### src/rtl/light_mode_sequencer.sv
// Bike-lamp mode controller: the button cycles OFF/STEADY/BLINK/FADE, and a slow step tick
// sequences the brightness word sent to the pwm block. Low battery caps brightness at half.
module light_mode_sequencer #(
  parameter int CTR_LEN     = 3,
  parameter int TICK_DIV    = 1250000,
  parameter int BLINK_TICKS = 2
) (
  input  logic               clk,
  input  logic               rst,
  input  logic               btn,
  input  logic               low_batt,
  output logic [1:0]         mode,
  output logic               lamp_on,
  output logic [CTR_LEN-1:0] pulse_width
);

  localparam logic [1:0] MODE_OFF    = 2'd0;
  localparam logic [1:0] MODE_STEADY = 2'd1;
  localparam logic [1:0] MODE_BLINK  = 2'd2;
  localparam logic [1:0] MODE_FADE   = 2'd3;

  localparam int TW = $clog2(TICK_DIV);
  localparam int BW = (BLINK_TICKS > 1) ? $clog2(BLINK_TICKS) : 1;

  localparam logic [CTR_LEN-1:0] MAX        = '1;
  localparam logic [TW-1:0]      TICK_LAST  = TW'(TICK_DIV - 1);
  localparam logic [BW-1:0]      BLINK_LAST = BW'(BLINK_TICKS - 1);

  logic               btn_q;
  logic [1:0]         mode_q, mode_d;
  logic               lamp_on_q, lamp_on_d;
  logic [CTR_LEN-1:0] pw_q, pw_d;
  logic [TW-1:0]      tick_cnt_q, tick_cnt_d;
  logic [CTR_LEN-1:0] level_q, level_d;
  logic               dir_q, dir_d;
  logic               phase_q, phase_d;
  logic [BW-1:0]      blink_cnt_q, blink_cnt_d;

  logic               btn_edge;
  logic               tick;
  logic [CTR_LEN-1:0] cap;

  always_comb begin
    cap      = low_batt ? (MAX >> 1) : MAX;
    btn_edge = btn & ~btn_q;
    tick     = (tick_cnt_q == TICK_LAST);

    mode_d      = mode_q;
    level_d     = level_q;
    dir_d       = dir_q;
    phase_d     = phase_q;
    blink_cnt_d = blink_cnt_q;

    // A press restarts the step timebase so every pattern begins aligned to the press.
    tick_cnt_d = (btn_edge || tick) ? '0 : tick_cnt_q + TW'(1);

    if (btn_edge) begin
      mode_d      = mode_q + 2'd1;
      level_d     = '0;
      dir_d       = 1'b1;
      phase_d     = 1'b1;
      blink_cnt_d = '0;
    end else if (tick) begin
      case (mode_q)
        MODE_BLINK: begin
          if (blink_cnt_q == BLINK_LAST) begin
            blink_cnt_d = '0;
            phase_d     = ~phase_q;
          end else begin
            blink_cnt_d = blink_cnt_q + BW'(1);
          end
        end
        MODE_FADE: begin
          // The >= test also pulls level back under a cap lowered mid-ramp.
          if (dir_q) begin
            if (level_q < cap) begin
              level_d = level_q + CTR_LEN'(1);
            end else begin
              level_d = cap;
              dir_d   = 1'b0;
            end
          end else if (level_q != '0) begin
            level_d = level_q - CTR_LEN'(1);
          end else begin
            dir_d = 1'b1;
          end
        end
        default: ;
      endcase
    end

    lamp_on_d = (mode_d != MODE_OFF);

    case (mode_q)
      MODE_STEADY: pw_d = cap;
      MODE_BLINK:  pw_d = phase_q ? cap : '0;
      MODE_FADE:   pw_d = (level_q < cap) ? level_q : cap;
      default:     pw_d = '0;
    endcase
  end

  always_ff @(posedge clk) begin
    if (!rst) begin
      btn_q       <= 1'b1;
      mode_q      <= MODE_OFF;
      lamp_on_q   <= 1'b0;
      pw_q        <= '0;
      tick_cnt_q  <= '0;
      level_q     <= '0;
      dir_q       <= 1'b1;
      phase_q     <= 1'b1;
      blink_cnt_q <= '0;
    end else begin
      btn_q       <= btn;
      mode_q      <= mode_d;
      lamp_on_q   <= lamp_on_d;
      pw_q        <= pw_d;
      tick_cnt_q  <= tick_cnt_d;
      level_q     <= level_d;
      dir_q       <= dir_d;
      phase_q     <= phase_d;
      blink_cnt_q <= blink_cnt_d;
    end
  end

  assign mode        = mode_q;
  assign lamp_on     = lamp_on_q;
  assign pulse_width = pw_q;

endmodule

### config.mk
export PLATFORM = ihp-sg13g2
export DESIGN_NAME = light_mode_sequencer
export DESIGN_NICKNAME = d
export VERILOG_FILES = /design/src/rtl/light_mode_sequencer.sv
export SDC_FILE = /design/constraint.sdc
export NUM_CORES = 1
export LEC_CHECK = 0
export ABC_AREA = 1
export BUFFER_PORTS_ARGS = -buffer_cell sg13g2_buf_4
export CAP_MARGIN = 20
export CELL_PAD_IN_SITES_DETAIL_PLACEMENT = 2
export CELL_PAD_IN_SITES_GLOBAL_PLACEMENT = 2
export CORE_ASPECT_RATIO = 0.7
export CORE_UTILIZATION = 43
export CTS_BUF_LIST = sg13g2_buf_8
export CTS_CLUSTER_SIZE = 7
export DETAILED_ROUTE_END_ITERATION = 10
export GPL_TIMING_DRIVEN = 1
export PLACE_DENSITY_LB_ADDON = 0.1
export SLEW_MARGIN = 40
export SYNTH_ARGS = -nofsm -noshare
export SYNTH_HDL_FRONTEND = slang
export SYNTH_SLANG_ARGS = --single-unit
### constraint.sdc
create_clock -name clk -period 3.87 [get_ports clk]
set_input_delay 0.387 -clock clk [delete_from_list [all_inputs] [get_ports clk]]
set_output_delay 0.387 -clock clk [all_outputs]
set_load 0.01 [all_outputs]
# Word level (Yosys, flattened, before mapping)
# Index checks and enable logic that the tools add are counted.
dict set report classes {
  eq_ne 4
  order_cmp 1
  mux 12
  n_bitwise 4
  n_reduce_logical 10
  n_addsub 5
}
# operator count
set ops {}
lappend ops {{adder 21 x 1 -> 21 bit (second input constant)} 1}
lappend ops {{equality test 21 bit (second input constant)} 1}
lappend ops {{two-way mux 3 bit} 6}
lappend ops {{one-hot mux 3 bit (3 select lines)} 1}
lappend ops {{AND reduction 3 bit} 2}
lappend ops {{equality test 2 bit (second input constant)} 2}
lappend ops {{two-way mux 1 bit} 4}
lappend ops {{AND reduction 2 bit} 2}
lappend ops {{nonzero test 2 bit} 2}
lappend ops {{OR reduction 2 bit} 2}
lappend ops {{adder 3 x 1 -> 3 bit (second input constant)} 1}
lappend ops {{< comparator 3 bit} 1}
lappend ops {{inverter 1 bit} 3}
lappend ops {{nonzero test 3 bit} 1}
lappend ops {{subtractor 3 x 1 -> 3 bit (second input constant)} 1}
lappend ops {{adder 2 x 1 -> 2 bit (second input constant)} 1}
lappend ops {{equality test 2 x 1 -> 1 bit (second input constant)} 1}
lappend ops {{two-way mux 2 bit} 1}
lappend ops {{adder 1 bit (second input constant)} 1}
lappend ops {{AND 1 bit} 1}
lappend ops {{logical OR 1 bit} 1}
dict set report totals {
  out_inout_bits 6
  ff_bits 34
  inputBits 4
}

# Logic depth before layout (Yosys ltp)
# Gate-level depths: netlist of the first run.
dict set report depth {
  ltp_word 4
  mapped_depth 12
  ltp_nobuf 12
}

# Worst setup path after synthesis of the first run
# OpenSTA, ideal clock, no wires.
dict set report synth_timing {
  path_kind {register -> register}
  start {reg tick_cnt_q[0]}
  end {reg tick_cnt_q[20]}
  n_path_buf 0
  slack_ns 2.344
  stages_incl_launch_ff 12
  setup_ns 0.119
  arrival_time_ns 1.407
  path_cell_list {dfrbpq_1 -> nand2_2 -> nor3_2 -> nand4_1 -> nor3_2 -> nand3_1 -> nor3_2 -> nand3_1 -> nor3_2 -> nand2_2 -> nand2b_2 -> nor2b_2}
}
dict set report synth_via {
  elab_chain_len 3
  elab_cells_between_ends 4
  classes_between {add/sub: 1; eq/ne: 1; reduce/logical: 2}
}
# item line
set synth_lines {}
lappend synth_lines {{start: declaration} 33} ;# logic [TW-1:0] tick_cnt_q, tick_cnt_d;
lappend synth_lines {{start signal: assignment} 118} ;# tick_cnt_q <= tick_cnt_d;
lappend synth_lines {{branches (longest 3 deep; another with adder 21 x 1 -> 21 bit)} --}
# Parallel ways; which one is timed is not known.
# A chain may end at the register's enable or synchronous reset.

# Worst setup path after layout of the first run
# Same ends and word-level chain as after synthesis.

==> impl_metrics.tcl, run 1 <==
set metrics [dict create \
    core_mm2 0.00683 \
    netlist_area_mm2 0.00306 \
    crit_required_ns 3.93 \
    slew_headroom_pct 90.0 \
    n_antenna_cell 0 \
    r2r_cells 11 \
    grt_max_degree 9 \
    cts-root-buf "buf_8" \
    num-nets-final 264 \
    skew_ns 0.00380 \
    crit_type "flop to flop" \
    rsz0062_at_grt "no" \
    clkLatencyLatePin_ns 0.17 \
    start_util_pct 44.8 \
    power.total_mw 0.780 \
    first_iter_violations 68 \
    die_height_um 106 \
    finalWirelength_um 6010 \
    run_status "complete, no violations" \
    ios 10 \
    tightest_slew_ns 0.251 \
    hold_path_depth 1 \
    maxCapViolations 0 \
    synthFlopType "dfrbpq_1" \
    hp-class "flop to flop" \
    antenna_found_initial 0 \
    timing.rr.end "tick_cnt_q[20]$_SDFF_PP0_" \
    vdd_drop_max_mv 1.97 \
    setup_violations 0 \
    die-area_mm2 0.0143 \
    cp_max_fo 4 \
    dp_hpwl_um 4610 \
    arrival_ns 1.93 \
    grt-ovfl-total 0 \
    cts_setup_buffers 0 \
    cts_hold_buf 0 \
    p_leak_nw 205 \
    ys_seq_elements 34 \
    holdCritStartpoint "tick_cnt_q[0]$_SDFF_PP0_" \
    critPathLaunchType "flop" \
    first_pass_iters 4 \
    final_layout_size_suffix_gt1_share_pct 9.85 \
    clock.fmax_mhz 536 \
    ys_types 21 \
    post_drt_via_cell_ratio 5.45 \
    fin_crit_sh_pct 48.2 \
    grt_usage_pct 6.41 \
    ant_nets 0 \
    wl_metal4_um 54 \
    r2r-start "tick_cnt_q[0]$_SDFF_PP0_" \
    clk_pin_slew_worst_paths_ns 0.03 \
    report.final.hold_viol_count 0 \
    worst_setup_path_end_kind "flop" \
    cts_made_buffers 9 \
    dr_wl_metal3_um 2360 \
    synth.avg_cell_area_um2 14.9 \
    htreeDepth 3 \
    hold_path_end "tick_cnt_q[0]$_SDFF_PP0_" \
    wl_metal2_um 3590 \
    yosysSeqAreaShare_pct 54.4 \
    grt_pass1_wl_um 10000 \
    wl_per_cell_um 22.8 \
    core.rowCount 18 \
    area_delta_synth_final_pct 20.6 \
    ys_warn_count 1 \
    placement.io_buffers 9 \
    fin_crit_ns 1.87 \
    layout_common_cells "inv_1 (40), nor2_1 (40), dfrbpq_1 (34), tiehi (34), nor3_1 (25)" \
    clk_path_buf_depth 2 \
    place.gp.congestion 0.453 \
    ff2ff_setup_slack_ns 2.00 \
    ctsResizeCount 0 \
    chipWidth_um 136 \
    drcViolationCount 0 \
    tns_ns 0 \
    slew_viol_final 0 \
    netlist_instances 205 \
    power_density_mw_per_mm2 211 \
    cts_sinks 34 \
    taps 0 \
    vias 1438 \
    tritoncts "built" \
    grt_pass1_vias 1598 \
    drv_fanout 0 \
]
-- layout make-up --
| class | count | area (µm²) |
|---|---|---|
| Multi-Input combinational cell | 135 | 1200 |
| Timing Repair Buffer | 12 | 152 |
| Sequential cell | 34 | 1670 |
| Fill cell | 442 | 3140 |
| Tie cell | 34 | 247 |
| Inverter | 34 | 185 |
| Clock buffer | 9 | 212 |
| Clock inverter | 6 | 32.7 |
-- power breakdown --
group | internal (mW) | switching, mW | total [mW]
logic | 0.00714 | 0.0137 | 0.0209
registers | 0.479 | 0.00192 | 0.480
clock network | 0.175 | 0.103 | 0.278
-- kinds of logic after synthesis --
group | Yosys count | share of synthesized area (%)
AOI/OAI and AO/OA | 15 | 4.45
xor gates and xnor gates | 2 | 0.948
buffers and inverters | 35 | 6.28
DFF | 34 | 54.4
other | 1 | 0.237
and+or+nand+nor | 118 | 33.7
-- critical path, cell delays in order (launching register included) --
cell and delay, ns:
dfrbpq_1 0.20, nand2_2 0.08, nor3_2 0.13, nand4_1 0.21
nor3_2 0.16, nand3_1 0.17, nor3_2 0.15, nand3_1 0.19
nor3_2 0.19, nand3_1 0.14, nand2_1 0.09, nor2b_2 0.04
-- worst max path at each step --
stage                                         from                   endpoint  cells after the start  slack, ns
final                     tick_cnt_q[0]$_SDFF_PP0_  tick_cnt_q[20]$_SDFF_PP0_                     11       2.00
after floorplan           tick_cnt_q[0]$_SDFF_PP0_  tick_cnt_q[20]$_SDFF_PP0_                     11       2.34
after CTS                 tick_cnt_q[0]$_SDFF_PP0_  tick_cnt_q[17]$_SDFF_PP0_                     12       1.99
after global routing      tick_cnt_q[0]$_SDFF_PP0_  tick_cnt_q[20]$_SDFF_PP0_                     11       1.73
after global placement    tick_cnt_q[0]$_SDFF_PP0_  tick_cnt_q[20]$_SDFF_PP0_                     11       2.19
after detailed placement  tick_cnt_q[0]$_SDFF_PP0_  tick_cnt_q[20]$_SDFF_PP0_                     11       2.05
-- cells in the mapped netlist, drive strengths merged (4+ instances only) --
cell / count / share of area (%)
nor2: 40 / 9.5
nor3: 29 / 9.5
nand3: 7 / 2.1
nor4: 6 / 2.1
dfrbpq: 34 / 54
inv: 34 / 6.0
a21oi: 8 / 2.4
nand2: 22 / 5.5
o21ai: 7 / 2.1
nand2b: 4 / 1.4
-- layer usage --
layer | vias to the layer above | share of wire [%] | GRT usage, %
Metal2 | 660 | 60 | 17.2
Metal1 | 768 | - | -
Metal4 | 0 | 0.90 | 0
Metal3 | 10 | 39 | 9.41
Metal5 | - | 0 | 0
-- metrics by stage --
| stage | utilization (%) | instance area [µm²] | hold WS (ns) | setup slack [ns] | std cells |
|---|---|---|---|---|---|
| 6_report | 54.1 | 3690 | 0.288 | 2.00 | 264 |
| 5_1_grt | 54.1 | 3690 | 0.305 | 1.73 | 264 |
| 4_1_cts | 54.1 | 3690 | 0.286 | 1.99 | 264 |
| 3_5_place_dp | 50.5 | 3450 | 0.277 | 2.05 | 249 |
| 3_3_place_gp | 50.5 | 3450 | 0.268 | 2.19 | 249 |
| 2_1_floorplan | - | 3300 | 0.258 | 2.34 | 238 |
-- flip-flops by register name, indices dropped and copies added, names as in the netlist --
name and count:
blink_cnt_q 1, btn_q 1, dir_q 1, lamp_on 1
level_q 3, mode 2, phase_q 1, pulse_width 3
tick_cnt_q 21
Note: power is estimated with default switching activity, not from simulation.
==> run 2: changes to the inputs <==
ABC_AREA = 0   (was 1)
CORE_UTILIZATION = 42   (was 43)
clock period = 1.85 ns   (was 3.87 ns; I/O delays follow)
==> run 2 against run 1 <==
  * Via count shrank 8.5%
  * Non-clock buffer count is 2 higher
  * Sequential cell count did not move
  * Combinational power up 110%
  * Synthesized area up 0.18%
  * First-iteration DRC count is 24% lower
  * Synthesized cell count decreased by 15%
  * Total power grew 110%
  * Critical endpoint is now level_q[0]$_SDFFE_PP0P_
  * Cell count down 11%
  * Clock power is 110% higher
  * Critical path type unchanged
==> impl_metrics.tcl, run 2 <==
set metrics [dict create \
    report.final.hold_viol_count 0 \
    taps 0 \
    die_height_um 106 \
    cts_sinks 34 \
    grt_max_degree 9 \
    hold_path_end "pulse_width[2]$_SDFF_PN0_" \
    use_metal2_pct 15.2 \
    num-nets-final 234 \
    worst_slack_ns 0.420 \
    ys_top_cells_by_area "dfrbpq_1 (54%), nor2_1 (6.6%), xor2_1 (6.2%)" \
    synth_most_common_cell "dfrbpq_1" \
    placement.io_buffers 9 \
    skew_ns 0.00266 \
    grt_usage_pct 5.91 \
    drcViolationCount 0 \
    place_ws_ns 0.416 \
    power_density_mw_per_mm2 443 \
    fin_area_mm2 0.00370 \
    slew_viol_final 0 \
    start_util_pct 44.3 \
    maxCapViolations 0 \
    clock_power_share_pct 35.8 \
    cts_setup_buffers 0 \
    slew_headroom_pct 88.2 \
    ctsResizeCount 0 \
    arrival_ns 1.47 \
    p_comb_share_pct 2.7 \
    hold_path_depth 2 \
    r2r_cells 5 \
    clk_path_buf_depth 2 \
    swShare_pct 15.4 \
    power.internal_mw 1.39 \
    tritoncts "built" \
    post_drt_via_cell_ratio 5.62 \
    netlist_instances 174 \
    timing.rr.end "level_q[0]$_SDFFE_PP0P_" \
    first_iter_violations 52 \
    fin_crit_sh_pct 77.3 \
    p_switching_mw 0.253 \
    critPathLaunchType "flop" \
    cts_made_buffers 9 \
    vias 1316 \
    setup_violations 0 \
    yosysTopAreaCell "dfrbpq_1" \
    cts-root-buf "buf_8" \
    first_pass_iters 4 \
    worst_setup_path_end_kind "flop" \
    yosysSeqAreaShare_pct 54.3 \
    synthFlopType "dfrbpq_1" \
    finalWirelength_um 5570 \
    globalRoutemetal4Util_pct 0 \
    utilization_pct 53.5 \
    netlist_area_mm2 0.00307 \
    r2r-start "tick_cnt_q[3]$_SDFF_PP0_" \
    clk_pin_slew_worst_paths_ns 0.03 \
    area_delta_synth_final_pct 20.7 \
    use_metal3_pct 9.37 \
    ys_top_cells_by_count "dfrbpq_1 (34), nor2_1 (28), xor2_1 (13), nand2_1 (12), a21oi_1 (11)" \
    holdCritStartpoint "low_batt" \
    ys_seq_elements 34 \
    placed_cells 219 \
    grt-ovfl-total 0 \
    layout_common_cells "dfrbpq_1 (34), tiehi (34), nor2_1 (28), xor2_1 (13)" \
    fin_crit_ns 1.43 \
    synth.avg_cell_area_um2 17.6 \
    chipWidth_um 137 \
    tightest_slew_ns 0.297 \
    die-area_mm2 0.0146 \
    holdWs_ns 0.165 \
    htreeDepth 3 \
    antenna_found_initial 0 \
    rsz0062_at_grt "no" \
    clkLatencyLatePin_ns 0.17 \
    p_leak_nw 213 \
    tns_ns 0 \
    vdd_drop_max_mv 4.44 \
    grt_pass1_vias 1430 \
    drv_fanout 0 \
    crit_required_ns 1.89 \
    core_mm2 0.00692 \
    wl_per_cell_um 23.8 \
    post_dp_cell_area_mm2 0.00346 \
    ant_nets 0 \
    regMostFlops "tick_cnt_q" \
    grt_pass1_wl_um 9190 \
    fillers 437 \
    fin_cells 234 \
    clock.fmax_mhz 699 \
    synth_top_area_share_pct 54.3 \
    cp_max_fo 5 \
    ios 10 \
    largest_reg_flops 21 \
    place.gp.congestion 0.467 \
    final_layout_size_suffix_gt1_share_pct 10.3 \
    ff2ff_setup_slack_ns 0.42 \
    cts_hold_buf 0 \
    run_status "complete, no violations" \
    ys_warn_count 1 \
    dp_hpwl_um 4220 \
    busiest_layer "Metal2" \
    ys_types 28 \
    crit_type "flop to flop" \
    core.rowCount 18 \
    pwr-share-seq_pct 61.5 \
    n_antenna_cell 0 \
    hp-class "input port to flop" \
    power.total_mw 1.64 \
]
## run 2: changes by cell type after synthesis, moves of 4 or more
cell	change
nor2_1	-12
nor3_2	-4
nor4_1	-5
inv_1	-28
nor3_1	-21
xnor2_1	+8
nand2_1	-8
xor2_1	+13
nand4_1	+4
and2_1	+4
## run 2: layout make-up
class | count | area [µm²] | area share, %
inverters | 6 | 32.7 | 0.882
flip-flops and latches | 34 | 1670 | 45.0
repair buffers | 14 | 167 | 4.51
tie cells | 34 | 247 | 6.67
clock inverters | 6 | 32.7 | 0.882
multi-input cells | 131 | 1340 | 36.3
clock buffers | 9 | 212 | 5.74
## run 2: power groups by stage
stage | clock network, mW | registers (mW) | logic (mW)
finish | 0.587 | 1.01 | 0.0438
global route | 0.633 | 1.01 | 0.0502
CTS | 0.602 | 1.01 | 0.0435
detailed placement | 0 | 1.02 | 0.0434
global placement | 0 | 1.02 | 0.0411
floorplan | 0 | 1.02 | 0.0240
## run 2: critical path: stages, from the launching register on
cell and delay, ns:
dfrbpq_1 0.21, nand4_1 0.30, nor4_2 0.25, nand3_1 0.26, or3_1 0.20, a21oi_1 0.08
## run 2: worst max path at each step
stage / start / end / cells after the start
floorplan: tick_cnt_q[0]$_SDFF_PP0_ / tick_cnt_q[17]$_SDFF_PP0_ / 5
finish: tick_cnt_q[3]$_SDFF_PP0_ / level_q[0]$_SDFFE_PP0P_ / 5
CTS: tick_cnt_q[0]$_SDFF_PP0_ / phase_q$_SDFFE_PP1P_ / 5
global placement: tick_cnt_q[3]$_SDFF_PP0_ / tick_cnt_q[13]$_SDFF_PP0_ / 6
global route: tick_cnt_q[0]$_SDFF_PP0_ / phase_q$_SDFFE_PP1P_ / 5
detailed placement: tick_cnt_q[0]$_SDFF_PP0_ / phase_q$_SDFFE_PP1P_ / 5
## run 2: kinds of logic after synthesis
| kind of cell | after synthesis | share of synthesized area, % |
|---|---|---|
| AOI/OAI and AO/OA | 19 | 6.04 |
| xor gates and xnor gates | 23 | 10.9 |
| buffers and inverters | 8 | 1.60 |
| DFF | 34 | 54.3 |
| other | 1 | 0.237 |
| and+or+nand+nor | 89 | 26.9 |
## run 2: layer usage
layer	vias up	wire length (µm)
Metal2	596	2930
Metal3	18	2550
Metal4	0	94
Metal5	-	0
Metal1	702	-
==> run 3: changes to the inputs <==
CORE_UTILIZATION = 38   (was 42)
clock period = 1.23 ns   (was 1.85 ns; I/O delays follow)
==> run 3 against run 2 <==
  * First-iteration DRC count fell by 31%
  * Critical endpoint unchanged
  * Largest cell class unchanged
  * Sequential cell count did not move
  * Highest routed layer unchanged
  * Combinational power rose by 67%
  * Fmax rose by 18%
==> impl_metrics.tcl, run 3 (synthesized netlist as in run 2, its figures left out) <==
set metrics [dict create \
    ios 10 \
    dp_hpwl_um 4430 \
    core.rowCount 19 \
    grt_pass1_vias 1525 \
    fin_crit_sh_pct 98.7 \
    vias 1341 \
    ff2ff_setup_slack_ns 0.02 \
    cts_hold_buf 0 \
    clk_pin_slew_worst_paths_ns 0.03 \
    r2r_cells 6 \
    place_ws_ns -0.0175 \
    timing.rr.end "level_q[0]$_SDFFE_PP0P_" \
    crit_type "flop to flop" \
    finalWirelength_um 5840 \
    rsz0062_at_grt "yes" \
    tightest_slew_ns 0.236 \
    chipWidth_um 142 \
    r2r-start "tick_cnt_q[13]$_SDFF_PP0_" \
    die_height_um 110 \
    worst_slack_ns 0.0162 \
    cts_made_buffers 9 \
    layout_common_cells "tiehi (34), dfrbpq_1 (32), nor2_1 (28), xor2_1 (13)" \
    cp_max_fo 5 \
    crit_required_ns 1.27 \
    p_leak_nw 249 \
    largest_reg_flops 21 \
    area_delta_synth_final_pct 25.7 \
    drv_fanout 0 \
    start_util_pct 39.9 \
    grt_max_degree 9 \
    critPathLaunchType "flop" \
    run_status "complete, no violations" \
    power_density_mw_per_mm2 640 \
    clk_path_buf_depth 2 \
    grt_pass1_wl_um 9570 \
    die-area_mm2 0.0157 \
    worst_setup_path_end_kind "flop" \
    crit_chain "or4_1, nor4_2, nand3_1, buf_2, or3_1, a21oi_1" \
    skew_ns 0.00236 \
    antenna_found_initial 0 \
    slowest_stage "nor4_2" \
    htreeDepth 3 \
    critPathCapture "level_q[0]$_SDFFE_PP0P_" \
    maxCapViolations 0 \
    wl_per_cell_um 23.3 \
    n_antenna_cell 0 \
    clkLatencyLatePin_ns 0.17 \
    arrival_ns 1.25 \
    ant_nets 0 \
    vdd_drop_max_mv 4.77 \
    clock.fmax_mhz 824 \
    critPathMaxStageDelay_ns 0.23 \
    cts_sinks 34 \
    first_iter_violations 36 \
    drcViolationCount 0 \
    taps 0 \
    power.total_mw 2.47 \
    slew_viol_final 0 \
    tns_ns 0 \
    place.gp.congestion 0.452 \
    first_pass_iters 4 \
    num-nets-final 250 \
    grt_usage_pct 5.62 \
    placement.io_buffers 9 \
    final_layout_size_suffix_gt1_share_pct 15.6 \
    cts-root-buf "buf_8" \
    regMostFlops "tick_cnt_q" \
    cp-startpoint "tick_cnt_q[13]$_SDFF_PP0_" \
    fin_crit_ns 1.21 \
    hold_path_depth 2 \
    grt-ovfl-total 0 \
    report.final.hold_viol_count 0 \
    tritoncts "built" \
    setup_violations 0 \
    core_mm2 0.00769 \
    hp-class "input port to flop" \
    post_drt_via_cell_ratio 5.36 \
    final_common_cell "tiehi" \
    slew_headroom_pct 90.6 \
]
-- run 3: changes by cell type in the layout (fill, tap and decap cells not counted), sizes merged --
cell	delta
buf	+16
-- run 3: worst min path at each step --
stage,startpoint,endpoint
2_1_floorplan,low_batt,pulse_width[2]$_SDFF_PN0_
3_3_place_gp,low_batt,pulse_width[2]$_SDFF_PN0_
3_5_place_dp,low_batt,pulse_width[2]$_SDFF_PN0_
4_1_cts,low_batt,pulse_width[2]$_SDFF_PN0_
5_1_grt,low_batt,pulse_width[2]$_SDFF_PN0_
6_report,low_batt,pulse_width[2]$_SDFF_PN0_
-- run 3: final cells by class --
class	instances	area (µm²)
Timing Repair Buffer	30	299
Tie cell	34	247
Clock inverter	6	32.7
Multi-Input combinational cell	131	1360
Sequential cell	34	1670
Fill cell	502	3830
Inverter	6	32.7
Clock buffer	9	212
-- run 3: report_power, final --
part | internal, mW | switching (mW)
registers | 1.51 | 0.00652
logic | 0.0293 | 0.0439
clock network | 0.551 | 0.329
-- run 3: worst max-delay path: cells and delay by family, from the launching register on --
| kind | cells | cell delay, ns |
|---|---|---|
| simple gates | 4 | 0.69 |
| flops | 1 | 0.20 |
| buf+inv | 1 | 0.12 |
| compound gates | 1 | 0.07 |
-- run 3: timing repair --
| item | CTS | global route |
|---|---|---|
| setup buffers | 0 | 2 |
| gates resized for setup | 1 | 11 |
| cloned | 0 | 0 |
| pin swaps | 1 | 11 |
| setup endpoints to repair | 2 | 18 |
-- run 3: per-layer routing --
| metal | vias to the layer above | track usage, % | routed length [µm] |
|---|---|---|---|
| Metal2 | 600 | 13.7 | 3220 |
| Metal4 | 0 | 0 | 41 |
| Metal5 | - | 0 | 0 |
| Metal3 | 10 | 9.27 | 2580 |
| Metal1 | 731 | - | - |
-- run 3: per-stage QoR --
step | hold WS [ns] | cells | cell area [µm²] | util, %
global route | 0.0885 | 250 | 3860 | 50.2
detailed placement | 0.279 | 233 | 3560 | 46.3
CTS | 0.0918 | 248 | 3810 | 49.6
floorplan | 0.182 | 207 | 3310 | -
global placement | 0.276 | 233 | 3560 | 46.3
finish | 0.100 | 250 | 3860 | 50.2
